## src/rtl/rf_write_arbiter.sv

```systemverilog
// rf_write_arbiter: two-requester register-file write-port arbiter.
// Requester A (pipeline writeback) and B (long-latency unit) compete for a
// single registered write port. Conflicts are resolved round-robin by a
// one-bit priority pointer; a lone requester is granted immediately.
// Writes to register 0 are accepted and consumed but never raise WEN.
// Optional build macro: RF_ARB_FIXED_PRIO_EN -- A always beats B on a conflict.
module rf_write_arbiter (
    input  logic        CLK,
    input  logic        nRST,
    input  logic        a_valid,
    output logic        a_ready,
    input  logic [4:0]  a_wsel,
    input  logic [31:0] a_wdat,
    input  logic        b_valid,
    output logic        b_ready,
    input  logic [4:0]  b_wsel,
    input  logic [31:0] b_wdat,
    input  logic        flush,
    output logic        WEN,
    output logic [4:0]  wsel,
    output logic [31:0] wdat,
    output logic        busy
);

    typedef enum logic {
        PRIO_A = 1'b0,
        PRIO_B = 1'b1
    } prio_e;

    prio_e       ptr_q, ptr_d;
    logic        wen_q, wen_d;
    logic [4:0]  wsel_q, wsel_d;
    logic [31:0] wdat_q, wdat_d;
    logic        a_wins;
    logic        grant_a;
    logic        grant_b;

    // Grant decision: depends only on valids, pointer, flush and reset.
    always_comb begin
`ifdef RF_ARB_FIXED_PRIO_EN
        a_wins  = 1'b1;
`else
        a_wins  = (ptr_q == PRIO_A);
`endif
        grant_a = nRST && !flush && a_valid && (!b_valid ||  a_wins);
        grant_b = nRST && !flush && b_valid && (!a_valid || !a_wins);
    end

    // Next-state for pointer and the registered write port.
    always_comb begin
        ptr_d  = ptr_q;
        wen_d  = 1'b0;
        wsel_d = wsel_q;
        wdat_d = wdat_q;
        if (grant_a) begin
            ptr_d  = PRIO_B;
            wen_d  = (a_wsel != 5'd0);
            wsel_d = a_wsel;
            wdat_d = a_wdat;
        end else if (grant_b) begin
            ptr_d  = PRIO_A;
            wen_d  = (b_wsel != 5'd0);
            wsel_d = b_wsel;
            wdat_d = b_wdat;
        end
    end

    // State registers; reset drops any staged write immediately.
    always_ff @(posedge CLK or negedge nRST) begin
        if (!nRST) begin
            ptr_q  <= PRIO_A;
            wen_q  <= 1'b0;
            wsel_q <= '0;
            wdat_q <= '0;
        end else begin
            ptr_q  <= ptr_d;
            wen_q  <= wen_d;
            wsel_q <= wsel_d;
            wdat_q <= wdat_d;
        end
    end

    // Output drive.
    always_comb begin
        a_ready = grant_a;
        b_ready = grant_b;
        WEN     = wen_q;
        wsel    = wsel_q;
        wdat    = wdat_q;
        busy    = wen_q | a_valid | b_valid;
    end

endmodule

```

## config.mk

```make
export PLATFORM = ihp-sg13g2
export DESIGN_NAME = rf_write_arbiter
export DESIGN_NICKNAME = d
export VERILOG_FILES = /design/src/rtl/rf_write_arbiter.sv
export SDC_FILE = /design/constraint.sdc
export NUM_CORES = 1
export LEC_CHECK = 0
export ABC_CLOCK_PERIOD_IN_PS = 800
export BUFFER_PORTS_ARGS = -buffer_cell sg13g2_buf_4
export CORE_MARGIN = 25
export CORE_UTILIZATION = 45
export DETAILED_ROUTE_END_ITERATION = 6
export PLACE_DENSITY = 0.79
export SYNTH_ARGS = -nofsm -noshare
export SYNTH_HDL_FRONTEND = slang
export SYNTH_SLANG_ARGS = --single-unit
```

## constraint.sdc

```tcl
create_clock -name CLK -period 0.8 [get_ports CLK]
set_input_delay 0.04 -clock CLK [delete_from_list [all_inputs] [get_ports CLK]]
set_output_delay 0.04 -clock CLK [all_outputs]
set_load 0.01 [all_outputs]
```

==> summary.md, run 1 <==
| Metric | Value |
|---|---|
| Placed Instance Area | 6410 sq um |
| Setup TNS | -834 ps |
| Crit path kind | flip-flop to flip-flop |
| Row cnt | 25 |
| Post-DP HPWL | 11.5 mm |
| Max Root-Sink Buffers | 2 |
| Sw Ratio | 22.2% |
| Syn avg cell area | 15.9 sq um |
| Layout cell share with drive strength beyond 1 | 39.2% |
| Core box area | 9250 sq um |
| CTS tree | built |
| Pins over their fanout limit | 0 |
| FILL cells | 376 |
| Fin nets | 562 |
| Critical Path Slowest Stage Cell | dfrbpq_2 |
| Cell Chain, Critical Path | nand2_2 > buf_2 > buf_8 > a221oi_1 > a22oi_1 |
| Worst Path Max Fanout | 8 |
| Syn_nets | 354 |
| Port buffer count | 119 |
| Final-report setup violation count | 31 |
| Die ar. | 22,100 sq um |
| Initial core utilization | 47.3% |
| Top Family by Delay on Critical Path | compound AO/OA/AOI/OAI gates |
| Synth top area cells | dfrbpq_1, a221oi_1, a22oi_1 |
| Post-synth top cells | dfrbpq_1, inv_1, a221oi_1 |
| Worst vdd ir | 0.00765 V |
| Reg clk slew, reported paths | 50 ps |
| Int Pwr | 4.32 mW |
| Max-slew violations | 0 |
| Seq pwr share | 54.9% |
| Share of the synthesized area in the top cell type | 43.7% |
| Sequential Area | 1910 sq um |
| Gpl congestion | 0.557 |
| Max Cap Viol | 0 |
| CP startpoint kind | flip-flop |
| Tap cells | 0 |
| Psw | 1.23 mW |
| Worst-skew pair later-pin latency | 230 ps |
| Comb power frac | 29.4% |
| Post-Layout Inst Area | 7330 sq um |
| Clock share of power | 15.7% |
| Total track usage | 8.99% |
| Ports | 120 |
| First drt pass iteration count | 5 |
| Tightest Pin Transition | 177 ps |
| Vias in the first global route | 2,918 |
| Root buffer cell | buf_4 |
| WP buf/inv | 2 |
| Fin crit period | 870 ps |
| Die Span X | 149 microns |
| Via density per instance | 6.17 |
| RSZ-0062 raised after global routing | true |
| Largest stage delay on the critical path | 210 ps |
| Cell variety after synth | 24 |
| Die Height | 149 microns |
| Number of diodes | 0 |
| Clock Skew | 7.74 ps |
| Routed Antenna Nets | 0 |
| DRC marker count from the first detailed-route iteration | 296 |
| Fmax | 1150 MHz |
| Hold WC Path Type | input pin to flip-flop |
| Top_reg_cell synth | dfrbpq_1 |
| Initial antenna violation count | 0 |
| Total CTS buffers | 9 |
| CTS HTree Levels | 3 |
| Relative slew slack | 93.0% |
| Status | finished with violations |
| Worst setup margin | -70.2 ps |
| Final period util | 109% |
| Worst path required time | 900 ps |
| Hold Vio Cnt, Final | 0 |
| Failing checks | negative setup slack |
| Seq/Total Area, Yosys | 43.7% |
| Leak | 201 nW |
| Crit end category | flip-flop |
| DR DRC count | 0 |
| Routed WL | 14.7 mm |
| Synthesized instance count | 275 |
| Area of the multi-input gates | 1790 sq um |
| First-pass GRT wire length | 21.7 mm |
| Yosys warning count | 1 |
| GRT overflow | 0 |
| Via count | 2,973 |
| P&R area growth vs syn | 67.4% |
| Cell taking the most area after synthesis | dfrbpq_1 |
| Mapped Area | 4380 sq um |
| FF+latch count, synth | 39 |
| Largest net degree at the start of global routing | 9 |
| Worst endpoint data arrival time | 970 ps |
| PD cells | 757 nW/um^2 |
| Clock sink count | 39 |
| Wire per inst | 30.6 microns |
==> cells in the final DEF, fill, tap and decap left out <==
cell	n
a21o_1	1
a221oi_1	38
a22oi_1	36
and2_1	36
and2_2	1
buf_1	25
buf_16	1
buf_2	19
buf_4	145
buf_8	14
dfrbpq_1	38
dfrbpq_2	1
dlygate4sd3_1	34
inv_1	40
inv_2	1
inv_4	1
nand2_2	1
nand2b_1	3
nand2b_2	1
nand3b_1	1
nor2_2	1
nor2b_2	1
nor3_2	2
nor4_1	2
o21ai_1	37
or2_1	2
==> per-layer routing <==
layer	up-vias	track usage (%)	wire [microns]
Metal5	-	0	0
Metal3	153	12.8	5920
Metal4	0	0.398	995
Metal2	1375	24.2	7840
Metal1	1445	-	-
==> tightest hold or removal path, stage by stage <==
cell     delay [ps]
buf_4            60
o21ai_1          40
a22oi_1          60
==> worst paths after layout <==
path	start	endpoint	slack [ps]	cells after the start
min in group asynchronous	nRST	wdat[12]	230	3
max reg2reg	ptr_q	wdat[1]	-70	5
max	ptr_q	wdat[1]	-70	5
min	b_wsel[2]	wsel[2]	30	3
max in group asynchronous	nRST	wsel[2]	340	4
min reg2reg	wdat[2]	wdat[2]	300	2
==> through the flow <==
step	worst slack [ps]	instances	power [mW]	util, %	hold WS, ps
global placement	4.90	431	4.41	69.3	216
global route	-117	482	5.80	79.2	7.12
CTS	-78.9	474	5.47	77.2	2.31
finish	-70.2	482	5.55	79.2	26.1
detailed placement	-66.5	431	4.46	69.3	218
floorplan	31.6	275	3.58	-	137
==> registers in the layout, indices dropped and copies added (netlist names) <==
name	cells
WEN	1
ptr_q	1
wdat	32
wsel	5
==> power by group through the flow <==
stage	combinational, mW	clock (mW)	sequential [mW]
2_1_floorplan	0.483	0	3.10
3_3_place_gp	1.36	0	3.05
3_5_place_dp	1.39	0	3.06
4_1_cts	1.54	0.884	3.05
5_1_grt	1.76	0.965	3.07
6_report	1.63	0.870	3.05
==> final cells by class <==
cell class | count | area share, %
clock inverters | 1 | 0.0743
multi-input cells | 163 | 24.4
inverters | 41 | 3.14
flip-flops and latches | 39 | 26.1
repair buffers | 229 | 44.5
clock buffers | 9 | 1.78
==> kinds of logic after synthesis <==
family	share of synthesized area [%]
flops	43.7
simple gates	11.2
compound gates	29.5
buf+inv	15.7
==> timing repair <==
item	in CTS	in global routing
setup endpoints to repair	35	38
pin swaps	9	26
endpoints found under the hold margin	30	5
hold buffers	30	4
setup buffers	4	4
gates resized for setup	14	10
No activity file was read; power rests on OpenSTA's default activity.
==> inputs of run 2 (changes only) <==
--- a/config.mk
+++ b/config.mk
@@ -10,6 +10,7 @@
 export CORE_MARGIN = 25
 export CORE_UTILIZATION = 45
 export DETAILED_ROUTE_END_ITERATION = 6
+export MAX_ROUTING_LAYER = Metal4
 export PLACE_DENSITY = 0.79
 export SYNTH_ARGS = -nofsm -noshare
 export SYNTH_HDL_FRONTEND = slang
==> run 2 against run 1 <==
The flow still finishes with violations (negative setup slack). Via count decreased by 1.4%. Clock power decreased by 0.6%. Maximum frequency increased by 0.76%. Cell area decreased by 0.17%. Die area unchanged. Core utilization decreased by 0.14 points. Power decreased by 0.23%. First-iteration DRC count increased by 19%. Clock skew decreased by 0.77 ps. Combinational power about the same. Critical path type unchanged.
==> summary.md, run 2 (synthesis results as in run 1) <==
| Metric | Value |
|---|---|
| Max Root-Sink Buffers | 2 |
| Core box area | 9250 sq um |
| Crit end category | flip-flop |
| Total track usage | 12.5% |
| Hold WC Path Type | input pin to flip-flop |
| Worst path required time | 890 ps |
| Wire per inst | 30.4 microns |
| Fmax | 1160 MHz |
| Die Height | 149 microns |
| Worst endpoint data arrival time | 950 ps |
| Pins over their fanout limit | 0 |
| P&R area growth vs syn | 67.1% |
| Routed WL | 14.6 mm |
| Routed length on Metal2 | 8.11 mm |
| Largest net degree at the start of global routing | 9 |
| Clock Skew | 6.97 ps |
| Tightest Pin Transition | 171 ps |
| First-pass GRT wire length | 21.7 mm |
| Leak | 202 nW |
| Reg clk slew, reported paths | 50 ps |
| Clock sink count | 39 |
| Max Cap Viol | 0 |
| CP startpoint kind | flip-flop |
| Worst setup margin | -63.6 ps |
| GRT overflow | 0 |
| Ports | 120 |
| Fin nets | 562 |
| Cell Count Post-Placement | 431 |
| Gpl congestion | 0.694 |
| Hold Vio Cnt, Final | 0 |
| Routed Antenna Nets | 0 |
| Crit path kind | flip-flop to flip-flop |
| Top routing layer in use | Metal4 |
| Layout cell share with drive strength beyond 1 | 39.4% |
| RSZ-0062 raised after global routing | true |
| Port buffer count | 119 |
| Fin crit period | 864 ps |
| WP buf/inv | 2 |
| Failing checks | negative setup slack |
| Via density per instance | 6.08 |
| Most common cell after layout, fill and taps aside | buf_4 |
| Status | finished with violations |
| First drt pass iteration count | 4 |
| Commonest non-fill, non-tap cells in the layout | buf_4, inv_1, dfrbpq_1, a221oi_1, o21ai_1 |
| Initial core utilization | 47.3% |
| Top Family by Delay on Critical Path | compound AO/OA/AOI/OAI gates |
| Die ar. | 22,100 sq um |
| Root buffer cell | buf_4 |
| Worst hold slack | 19.4 ps |
| Final-report setup violation count | 26 |
| Final Non-Filler Cells | 482 |
| Via count | 2,932 |
| WL Metal4 | 656 microns |
| Worst-skew pair later-pin latency | 220 ps |
| Tap cells | 0 |
| FILL cells | 376 |
| Max reg flops | 32 |
| Post-DP HPWL | 11.5 mm |
| Cell Chain, Critical Path | nand2_2 > buf_4 > buf_2 > a221oi_1 > a22oi_1 |
| Row cnt | 25 |
| Number of diodes | 0 |
| Initial antenna violation count | 0 |
| DRC marker count from the first detailed-route iteration | 353 |
| Total CTS buffers | 9 |
| Die Span X | 149 microns |
| Dpl ws | -66.5 ps |
| Final period util | 108% |
| Worst Path Max Fanout | 4 |
| CTS HTree Levels | 3 |
| Metal3 wire length | 5.87 mm |
| DR DRC count | 0 |
| Relative slew slack | 93.2% |
| Max-slew violations | 0 |
| CTS tree | built |
| Worst vdd ir | 0.00851 V |
| Largest stage delay on the critical path | 210 ps |
| PD cells | 757 nW/um^2 |
| Critical Path Slowest Stage Cell | dfrbpq_2 |
| Vias in the first global route | 2,930 |
[run 2: changes by cell type in the layout (fill, tap and decap cells not counted)]
cell / previous run / this run
buf_1: 25 / 24
buf_2: 19 / 21
buf_8: 14 / 13
[run 2: worst paths after layout]
check                           startpoint        to  slack (ps)  cells after the start
worst max-delay path                 ptr_q  wdat[26]         -60                      5
worst min-delay path            b_wdat[14]  wdat[14]          20                      3
worst max register to register       ptr_q  wdat[26]         -60                      5
worst min register to register     wdat[2]   wdat[2]         310                      2
max in group asynchronous             nRST   wdat[1]         330                      4
min in group asynchronous             nRST  wdat[12]         250                      3
[run 2: per-layer routing]
| metal | GRT usage, % | vias up |
|---|---|---|
| Metal5 | - | - |
| Metal4 | 0.356 | 0 |
| Metal3 | 12.7 | 128 |
| Metal2 | 24.4 | 1358 |
| Metal1 | - | 1446 |
[run 2: what timing repair did]
item | 4_1_cts | 5_1_grt
cloned | 0 | 0
pin swaps | 9 | 31
hold buffers | 30 | 4
endpoints found under the hold margin | 30 | 5
gates resized for setup | 14 | 11
setup endpoints to repair | 35 | 38
setup buffers | 4 | 5
[run 2: worst min-delay path, stage by stage]
cell and delay, ps:
buf_4 60, o21ai_1 40, a22oi_1 60
[run 2: stage by stage]
| stage | util [%] | instance area [sq um] | power, mW | setup TNS, ps |
|---|---|---|---|---|
| floorplan | - | 4380 | 3.58 | 0 |
| global placement | 69.3 | 6410 | 4.41 | 0 |
| detailed placement | 69.3 | 6410 | 4.46 | -520 |
| CTS | 77.2 | 7140 | 5.47 | -940 |
| global route | 79.1 | 7320 | 5.79 | -2490 |
| finish | 79.1 | 7320 | 5.54 | -669 |
[run 2: area by class of cell]
cell class	instances	area, sq um	share of cell area [%]
repair buffers	229	3250	44.4
flip-flops and latches	39	1910	26.1
multi-input cells	163	1790	24.5
inverters	41	230	3.15
clock buffers	9	131	1.79
clock inverters	1	5.44	0.0744
[run 2: report_power, final]
group | internal (mW) | switching [mW]
combinational | 0.969 | 0.653
sequential | 2.93 | 0.122
clock | 0.416 | 0.448
